===== config.mk =====
export PLATFORM = ihp-sg13g2
export DESIGN_NAME = load_input_file
export DESIGN_NICKNAME = d
export VERILOG_FILES = /design/src/rtl/snn_pkg.sv /design/src/rtl/input_bit_mem.sv /design/src/rtl/load_input_file.sv
export SDC_FILE = /design/constraint.sdc
export NUM_CORES = 1
export LEC_CHECK = 0
export BUFFER_PORTS_ARGS = -buffer_cell sg13g2_buf_1
export CAP_MARGIN = 10
export CORE_UTILIZATION = 35
export DETAILED_ROUTE_END_ITERATION = 16
export PLACE_DENSITY = 0.61
export SLEW_MARGIN = 20
export SYNTH_ARGS = -nofsm -noshare
export SYNTH_HDL_FRONTEND = slang
export SYNTH_SLANG_ARGS = --single-unit

===== constraint.sdc =====
create_clock -name clk -period 1.7 [get_ports clk]
set_input_delay 0.17 -clock clk [delete_from_list [all_inputs] [get_ports clk]]
set_output_delay 0.17 -clock clk [all_outputs]
set_load 0.005 [all_outputs]

===== src/rtl/snn_pkg.sv =====
// Shared sizing for the input-image loader: byte count, widths and pixel count.
package snn_pkg;
  localparam int NUM_BYTES = 98;
  localparam int BYTE_W    = 8;
  localparam int ADDR_W    = 10;
  localparam int IMG_BITS  = NUM_BYTES * BYTE_W;
  localparam int CNT_W     = 7;
  localparam int BSEL_W    = 3;

  typedef logic [BYTE_W-1:0] byte_t;
  typedef logic [CNT_W-1:0]  byte_idx_t;

  // Bit addresses past the last pixel read back as zero.
  function automatic logic addr_in_image(input logic [ADDR_W-1:0] a);
    return a < ADDR_W'(IMG_BITS);
  endfunction
endpackage


===== src/rtl/input_bit_mem.sv =====
// 98x8 pixel storage: whole-byte writes, registered single-bit reads by bit address.
module input_bit_mem
  import snn_pkg::*;
(
  input  logic              clk,
  input  logic              rst_n,
  input  logic              i_we,
  input  byte_idx_t         i_waddr,
  input  byte_t             i_wdata,
  input  logic [ADDR_W-1:0] i_raddr,
  output logic              o_q
);
  byte_t     r_mem [NUM_BYTES];
  logic      r_q;
  byte_idx_t w_rbyte;
  logic [BSEL_W-1:0] w_rbit;
  byte_t     w_rd_byte;

  assign w_rbyte   = i_raddr[ADDR_W-1:BSEL_W];
  assign w_rbit    = i_raddr[BSEL_W-1:0];
  assign w_rd_byte = r_mem[w_rbyte];
  assign o_q       = r_q;

  // Storage is intentionally not reset; only the read register is.
  always_ff @(posedge clk) begin
    if (i_we) begin
      r_mem[i_waddr] <= i_wdata;
    end
  end

  // Same-edge write to the addressed bit returns the pre-write value.
  always_ff @(posedge clk) begin
    if (!rst_n) begin
      r_q <= 1'b0;
    end else if (addr_in_image(i_raddr)) begin
      r_q <= w_rd_byte[w_rbit];
    end else begin
      r_q <= 1'b0;
    end
  end
endmodule


===== src/rtl/load_input_file.sv =====
// Image loader: counts incoming bytes into pixel storage and pulses ready once
// the final byte of an image has been stored.
module load_input_file
  import snn_pkg::*;
(
  input  logic              clk,
  input  logic              rst_n,
  input  logic              trigger,
  input  logic [7:0]        data,
  input  logic [ADDR_W-1:0] addr,
  output logic              q,
  output logic              ready
);
  byte_idx_t r_byte_cnt;
  logic      r_ready;
  logic      w_we;
  logic      w_last;

  assign w_we   = trigger && rst_n;
  assign w_last = trigger && (r_byte_cnt == CNT_W'(NUM_BYTES - 1));
  assign ready  = r_ready;

  always_ff @(posedge clk) begin
    if (!rst_n) begin
      r_byte_cnt <= '0;
      r_ready    <= 1'b0;
    end else begin
      r_ready <= w_last;
      if (w_last) begin
        r_byte_cnt <= '0;
      end else if (trigger) begin
        r_byte_cnt <= r_byte_cnt + 1'b1;
      end
    end
  end

  input_bit_mem u_mem (
    .clk     (clk),
    .rst_n   (rst_n),
    .i_we    (w_we),
    .i_waddr (r_byte_cnt),
    .i_wdata (data),
    .i_raddr (addr),
    .o_q     (q)
  );
endmodule


===== ihp-sg13g2_excerpts/config.mk =====
# Some lines of ihp-sg13g2/config.mk
# The design's config.mk overrides what is set with ?=.
export DONT_USE_CELLS += \
sg13g2_lgcp_1 \
sg13g2_sighold \
sg13g2_slgcp_1 \
sg13g2_dfrbp_2
export IO_PLACER_V ?= Metal2
export IO_PLACER_H ?= Metal3
export MIN_ROUTING_LAYER    ?= Metal2
export MAX_ROUTING_LAYER    ?= Metal5

===== ihp-sg13g2_excerpts/tech.lef =====
# Some lines of ihp-sg13g2/lef/sg13g2_tech.lef
LAYER Metal1
  TYPE ROUTING ;
  DIRECTION HORIZONTAL ;
  PITCH 0.42 ;
  WIDTH 0.16 ;
END Metal1
LAYER Metal2
  TYPE ROUTING ;
  DIRECTION VERTICAL ;
  PITCH 0.48 ;
  WIDTH 0.20 ;
END Metal2
LAYER Metal3
  TYPE ROUTING ;
  DIRECTION HORIZONTAL ;
  PITCH 0.42 ;
  WIDTH 0.20 ;
END Metal3
LAYER Metal4
  TYPE ROUTING ;
  DIRECTION VERTICAL ;
  PITCH 0.48 ;
  WIDTH 0.20 ;
END Metal4
LAYER Metal5
  TYPE ROUTING ;
  DIRECTION HORIZONTAL ;
  PITCH 0.42 ;
  WIDTH 0.20 ;
END Metal5
# Some lines of ihp-sg13g2/lef/sg13g2_stdcell.lef
SITE CoreSite
  CLASS CORE ;
  SIZE 0.48 BY 3.78 ;
END CoreSite

===== ihp-sg13g2_excerpts/setRC.tcl =====
# Some lines of ihp-sg13g2/setRC.tcl
# Resistance in kohm and capacitance in pF, per um of wire. Final timing uses extracted values instead.
set_layer_rc -layer Metal2 -resistance 2.53519E-03 -capacitance 1.69121E-04
set_layer_rc -layer Metal3 -resistance 1.54329E-03 -capacitance 1.82832E-04
set_layer_rc -layer Metal4 -resistance 6.31424E-04 -capacitance 1.66454E-04
set_layer_rc -layer Metal5 -resistance 6.84051E-04 -capacitance 8.57431E-05
set_wire_rc -signal -resistance 2.07259E-03 -capacitance 1.73072E-04
set_wire_rc -clock -resistance 2.48603E-03 -capacitance 1.44812E-04

===== ihp-sg13g2_excerpts/cells.lib =====
/* An excerpt, not the whole library; the values are those that the flow read. It holds, for a
   selection of cell families, the type with the most instances after synthesis. Some cells of the
   worst setup path after layout are included. Delay tables are given for some arcs of that path.
   The other tables are samples, cut to their first index points. Everything else is left out. */
/* ihp-sg13g2/lib/sg13g2_stdcell_typ_1p20V_25C.lib */
library (sg13g2_stdcell_typ_1p20V_25C) {
  delay_model : table_lookup;
  capacitive_load_unit (1,pf);
  leakage_power_unit : "1pW";
  time_unit : "1ns";
  voltage_unit : "1V";
  input_threshold_pct_fall : 50;
  input_threshold_pct_rise : 50;
  nom_temperature : 25;
  nom_voltage : 1.2;
  output_threshold_pct_fall : 50;
  output_threshold_pct_rise : 50;
  slew_lower_threshold_pct_fall : 20;
  slew_lower_threshold_pct_rise : 20;
  slew_upper_threshold_pct_fall : 80;
  slew_upper_threshold_pct_rise : 80;
  operating_conditions (sg13g2_stdcell_typ_1p20V_25C) {
    process : 1;
    temperature : 25;
    voltage : 1.2;
  }
  power_lut_template (POWER_7x7ds1) {
    variable_1 : input_transition_time;
    variable_2 : total_output_net_capacitance;
  }
  lu_table_template (TIMING_DELAY_7x7ds1) {
    variable_1 : input_net_transition;
    variable_2 : total_output_net_capacitance;
  }
  power_lut_template (passive_POWER_7x1ds1) {
    variable_1 : input_transition_time;
  }
  cell (sg13g2_a21oi_2) {
    area : 14.5152;
    pin (Y) {
      direction : "output";
      function : "!((A1*A2)+B1)";
      timing () {
        related_pin : "A1";
        timing_sense : negative_unate;
        timing_type : combinational;
        cell_fall (TIMING_DELAY_7x7ds1) {
          index_1 ("0.0186, 0.0966, 0.174, 0.3294, 0.6408, 1.263, 2.5074");
          index_2 ("0.001, 0.0468, 0.078, 0.1296, 0.216, 0.36, 0.6");
          values ( \
            "0.0360945, 0.133629, 0.197825, 0.303535, 0.480483, 0.774502, 1.26474", \
            "0.0637239, 0.17566, 0.240317, 0.346135, 0.522742, 0.817585, 1.30751", \
            "0.0806653, 0.212489, 0.280869, 0.38807, 0.564745, 0.85905, 1.34941", \
            "0.103948, 0.270867, 0.350547, 0.467041, 0.647822, 0.942339, 1.43191", \
            "0.136403, 0.357858, 0.45845, 0.598073, 0.801582, 1.10925, 1.60085", \
            "0.179835, 0.48178, 0.614215, 0.795996, 1.04603, 1.40259, 1.93011", \
            "0.237309, 0.647697, 0.831107, 1.07427, 1.40553, 1.85557, 2.48591" \
          );
        }
      }
    }
    pin (A1) {
      direction : "input";
      capacitance : 0.00581304;
    }
    pin (A2) {
      direction : "input";
      capacitance : 0.00608028;
    }
    pin (B1) {
      direction : "input";
      capacitance : 0.00564011;
    }
  }
  cell (sg13g2_buf_1) {
    area : 7.2576;
    cell_leakage_power : 110.317;
    pin (X) {
      direction : "output";
      function : "A";
    }
    pin (A) {
      direction : "input";
      capacitance : 0.00226339;
    }
  }
  cell (sg13g2_dfrbpq_1) {
    area : 48.9888;
    cell_leakage_power : 510.516;
    pin (Q) {
      direction : "output";
      function : "IQ";
    }
    pin (CLK) {
      direction : "input";
      capacitance : 0.00276968;
      internal_power () {
        rise_power (passive_POWER_7x1ds1) {
          index_1 ("0.0186, 0.0966");
          values ( \
            "0.0110468, 0.0106605" \
          );
        }
      }
    }
    pin (D) {
      direction : "input";
      capacitance : 0.00141962;
    }
    pin (RESET_B) {
      direction : "input";
      capacitance : 0.00508666;
    }
    ff (IQ,IQN) {
      clear : "RESET_B'";
      clocked_on : "CLK";
      next_state : "D";
    }
  }
  cell (sg13g2_mux2_1) {
    area : 18.144;
    cell_leakage_power : 246.339;
    pin (X) {
      direction : "output";
      function : "(!S*A0)+(S*A1)";
      internal_power () {
        related_pin : "S";
        rise_power (POWER_7x7ds1) {
          index_1 ("0.0186, 0.0966, 0.174");
          index_2 ("0.001, 0.0234, 0.039");
          values ( \
            "0.00907677, 0.00945737, 0.00948487", \
            "0.00898543, 0.00934673, 0.00940513", \
            "0.00895423, 0.00924473, 0.00930633" \
          );
        }
      }
    }
    pin (A0) {
      direction : "input";
      capacitance : 0.00278055;
    }
    pin (A1) {
      direction : "input";
      capacitance : 0.00288461;
    }
    pin (S) {
      direction : "input";
      capacitance : 0.00505031;
    }
  }
  cell (sg13g2_nor2_1) {
    area : 7.2576;
    pin (Y) {
      direction : "output";
      function : "!(A+B)";
      timing () {
        related_pin : "A";
        timing_sense : negative_unate;
        timing_type : combinational;
        cell_fall (TIMING_DELAY_7x7ds1) {
          index_1 ("0.0186, 0.0966, 0.174, 0.3294, 0.6408, 1.263, 2.5074");
          index_2 ("0.001, 0.0234, 0.039, 0.0648, 0.108, 0.18, 0.3");
          values ( \
            "0.025147, 0.0766595, 0.111257, 0.168277, 0.263659, 0.422567, 0.687349", \
            "0.0514367, 0.123247, 0.160424, 0.218452, 0.313842, 0.472716, 0.7375", \
            "0.0665129, 0.158645, 0.202051, 0.265063, 0.362905, 0.521918, 0.786488", \
            "0.0866908, 0.21205, 0.267323, 0.343777, 0.45335, 0.618683, 0.883989", \
            "0.113926, 0.290583, 0.365769, 0.466, 0.602317, 0.793894, 1.07699", \
            "0.148626, 0.400171, 0.507214, 0.64446, 0.829718, 1.07396, 1.41199", \
            "0.191444, 0.541828, 0.697173, 0.897456, 1.15292, 1.49153, 1.93182" \
          );
        }
      }
    }
    pin (A) {
      direction : "input";
      capacitance : 0.00304068;
    }
    pin (B) {
      direction : "input";
      capacitance : 0.00291906;
    }
  }
}

# Use of the excerpt's cells after synthesis
# cell n area_um2
set synth_cell_usage {}
lappend synth_cell_usage {mux2_1 886 16075.6}
lappend synth_cell_usage {dfrbpq_1 793 38848.1}
lappend synth_cell_usage {buf_1 114 827.4}
lappend synth_cell_usage {nor2_1 97 704.0}
lappend synth_cell_usage {{other types (35)} 745 12628.3}
lappend synth_cell_usage {{all cells} 2635 69083.4}

# Worst setup path after layout, arc by arc
# With extracted wires. A load is pins plus wire; the timer also models wire resistance, so a delay can differ from the table's value at that load.
dict set report layout_path_start {
  kind {input port to flip-flop}
  input_arrival_ns 0.1700
}
# cell pins edges wire_delay_in_ns input_transition_ns fanout load_pF arc_delay_ns
set layout_path_arcs {}
lappend layout_path_arcs {buf_1 A->X rise->rise 0.0001 0.0003 2 0.0208 0.0995}
lappend layout_path_arcs {buf_8 A->X rise->rise 0.0002 0.0915 7 0.1050 0.1287}
lappend layout_path_arcs {buf_16 A->X rise->rise 0.0024 0.0664 5 0.0462 0.0876}
lappend layout_path_arcs {nor2_1 A->Y rise->fall 0.0025 0.0271 2 0.0125 0.0555}
lappend layout_path_arcs {and2_1 B->X fall->fall 0.0001 0.0485 2 0.0173 0.1166}
lappend layout_path_arcs {buf_4 A->X fall->fall 0.0001 0.0628 4 0.0525 0.1190}
lappend layout_path_arcs {buf_4 A->X fall->fall 0.0003 0.0545 2 0.0076 0.0843}
lappend layout_path_arcs {a221oi_1 B1->Y fall->rise 0.0000 0.0223 1 0.0240 0.3027}
lappend layout_path_arcs {a21oi_2 A1->Y rise->fall 0.0007 0.3526 1 0.0132 0.1517}
lappend layout_path_arcs {a221oi_1 B1->Y fall->rise 0.0003 0.1064 1 0.0116 0.2214}
lappend layout_path_arcs {nand3b_1 A_N->Y rise->rise 0.0002 0.2071 1 0.0059 0.1303}
lappend layout_path_arcs {a221oi_1 C1->Y rise->fall 0.0001 0.0574 1 0.0050 0.0487}
lappend layout_path_arcs {or4_1 C->X fall->fall 0.0001 0.0939 1 0.0035 0.2006}
dict set report layout_capture {
  arrival_time_ns 1.9236
  required_time_ns 1.9367
  setup_slack_ns 0.0131
}

==> results.md <==
- Clk_skew: 0.008299 ns
- Layout net count: 3808
- Vias: 22961
- Highest clock rate: 592.8 MHz
- Hold_buf cts: 0
- Initial antenna violation count: 4
- Layout cell share with drive strength beyond 1: 11.53%
- Slew Viols, Final: 0
- Clk buf depth: 3
- Cells after synthesis: 2635
- CTS Sinks: 793
- Commonest non-fill, non-tap cell in the layout: mux2_1
- Worst hold margin: 0.1263 ns
- Routed WL: 144.2 mm
- # IOs: 23
- Setup TNS: 0 ns
- Worst EP required: 1.94 ns
- Clk slew on worst S/H paths: 0.03 ns
- WL per Instance: 37.94 µm
- Hpwl dp: 107.7 mm
- DR iter-0 viols: 1247
- Pwr dens: 534.5 nW/µm²
- CTS tree: built
- H-tree Lvls: 4
- Tcrit/Tclk final: 99.23%
- Peak supply drop: 0.005878 V
- Flops & latches, synth: 793
- FF+latch area: 38850 µm²
- Crit-path max FO: 7
- Setup crit end kind: flop
- Die span in y: 479.3 µm
- Initial core utilization: 35.18%
- Syn Area/Cell: 26.22 µm²
- Unique masters post-synth: 39
- Die area: 229700 µm²
- Startpoint Class: input pin
- HP Class: in2reg
- Synth Warn #: 1
- Period minus WS final: 1.687 ns
- R2R Setup Slk: 0.11 ns
- Max_cap viols: 0
- Clock root cell: buf_16
- Row count: 117
- RSZ-0062 raised after global routing: false
- First-pass GRT wire length: 207.0 mm
- Multi-input logic area: 26210 µm²
- Setup violators final: 0
- Rel. slew slack: 78.33%
- Layout overhead on the synthesized area: 20.18%
- Worst-Skew Late Latency: 0.36 ns
- Most frequent cells in the layout: 886 x mux2_1, 793 x dfrbpq_1, 793 x tiehi, 256 x buf_1, 173 x buf_2
- Final Non-Filler Cells: 3800
- Status: finished with violations
- Core Area: 196400 µm²
- Ys flop type: dfrbpq_1
- Dpl cells: 3669
- Residual DRC: 0
- FILL cells: 11194
- Seq/Total Area, Yosys: 56.23%
- CP Data Arrival Time: 1.92 ns
- Max-fanout violation count: 1
- Final Hold Fails: 0
- Failing checks: max-fanout violations
- Die X: 479.3 µm
- DRT antenna net count: 0
- LEAKAGE: 7659 nW
- Largest net degree at the start of global routing: 17
- Cell Area, Synth: 69090 µm²
- Number of port buffers: 22
- GRT Util Overall: 8.060%
- Via density: 6.042
- GRT overflow: 0
- Worst-margin pin slew: 0.5434 ns
- Setup CP Type: in2reg
- CTS buffer count: 117
- Drt pass-1 iters: 7
- Vias in the first global route: 25232
- GPL Wtd Cong: 0.4929
- TAP cells: 0
-- metal layers --
layer	track usage (%)	wire length [µm]
Metal3	13.94	68030
Metal5	0.06509	276
Metal2	18.36	73230
Metal4	0.1964	2645
-- cell families after synthesis --
family	Yosys count	share of synthesized area, %
multiplexers	1033	31.38
AO/OA/AOI/OAI	130	2.114
buffers and inverters	324	5.831
AND/OR/NAND/NOR	349	4.328
other	1	0.01051
flip-flops	793	56.23
XOR/XNOR	5	0.1051
-- flip-flops by register name (all words and copies together), names as in the netlist --
signal and flops:
r_byte_cnt 7, ready 1, u_mem.o_q 1, u_mem.r_mem 784
-- per-stage QoR --
step | total power (W) | utilization (%) | cell area, µm² | setup slack (ns)
after floorplan | 0.02713 | - | 74830 | 0.2814
after global placement | 0.02774 | 39.25 | 77070 | -0.5000
after detailed placement | 0.02774 | 39.25 | 77070 | -0.5048
after CTS | 0.04447 | 42.25 | 82970 | 0.007291
after global routing | 0.04528 | 42.28 | 83030 | 0.01025
final | 0.04438 | 42.28 | 83030 | 0.01313
-- critical path, cell delays in order --
cell and delay (ns):
buf_1 0.10, buf_8 0.13, buf_16 0.09, nor2_1 0.06, and2_1 0.12, buf_4 0.12, buf_4 0.08, a221oi_1 0.30
a21oi_2 0.15, a221oi_1 0.22, nand3b_1 0.13, a221oi_1 0.05, or4_1 0.20
-- cell type report --
cell class | count | share of cell area, %
multi-input cells | 1517 | 31.57
diodes | 1 | 0.006556
clock buffers | 130 | 7.102
clock inverters | 1 | 0.006556
tie cells | 793 | 6.932
flip-flops and latches | 793 | 46.79
repair buffers | 553 | 7.505
inverters | 12 | 0.08960
-- power by group --
group / total [W] / switching (W) / internal, W
registers: 0.0256 / 0.0000770 / 0.0256
logic: 0.00193 / 0.00101 / 0.000928
clock network: 0.0168 / 0.00572 / 0.0111
total: 0.0444 / 0.00680 / 0.0376
-- synth_stat cells (2+ instances only) --
cell	count	area share, %
buf_16	17	1.1
inv_1	9	0.071
and3_1	6	0.11
buf_8	36	1.2
nor3_2	2	0.047
dfrbpq_1	793	56
and2_1	18	0.24
nand2_1	81	0.85
mux2_1	886	23
nand3_1	36	0.47
buf_2	110	1.4
nor2_1	97	1.0
a22oi_1	46	0.72
nand2b_1	29	0.38
a21o_1	13	0.24
xnor2_1	4	0.084
buf_4	35	0.74
a21oi_1	29	0.38
nor2b_1	17	0.22
mux4_1	147	8.1
nor4_1	6	0.095
nor3_1	12	0.16
or2_1	7	0.092
and4_1	4	0.084
a221oi_1	28	0.59
o21ai_1	14	0.18
nand3b_1	2	0.037
buf_1	114	1.2
inv_2	2	0.021
nand4_1	26	0.41
-- path summary, 6_finish.rpt --
kind	cells after the start	endpoint	from
hold reg to reg	1	u_mem.r_mem[55][2]	u_mem.r_mem[55][2]
hold / removal	3	r_byte_cnt[2]	trigger
setup / recovery	13	u_mem.o_q	addr[5]
setup reg to reg	6	u_mem.r_mem[13][2]	r_byte_cnt[3]
-- what timing repair did --
| action | 4_1_cts | 5_1_grt |
|---|---|---|
| pin swaps | 2 | 9 |
| resized for setup | 1 | 7 |
| endpoints found under the setup margin | 1 | 1 |
| setup buffers | 0 | 0 |
Note: power is estimated with default switching activity, not from simulation.
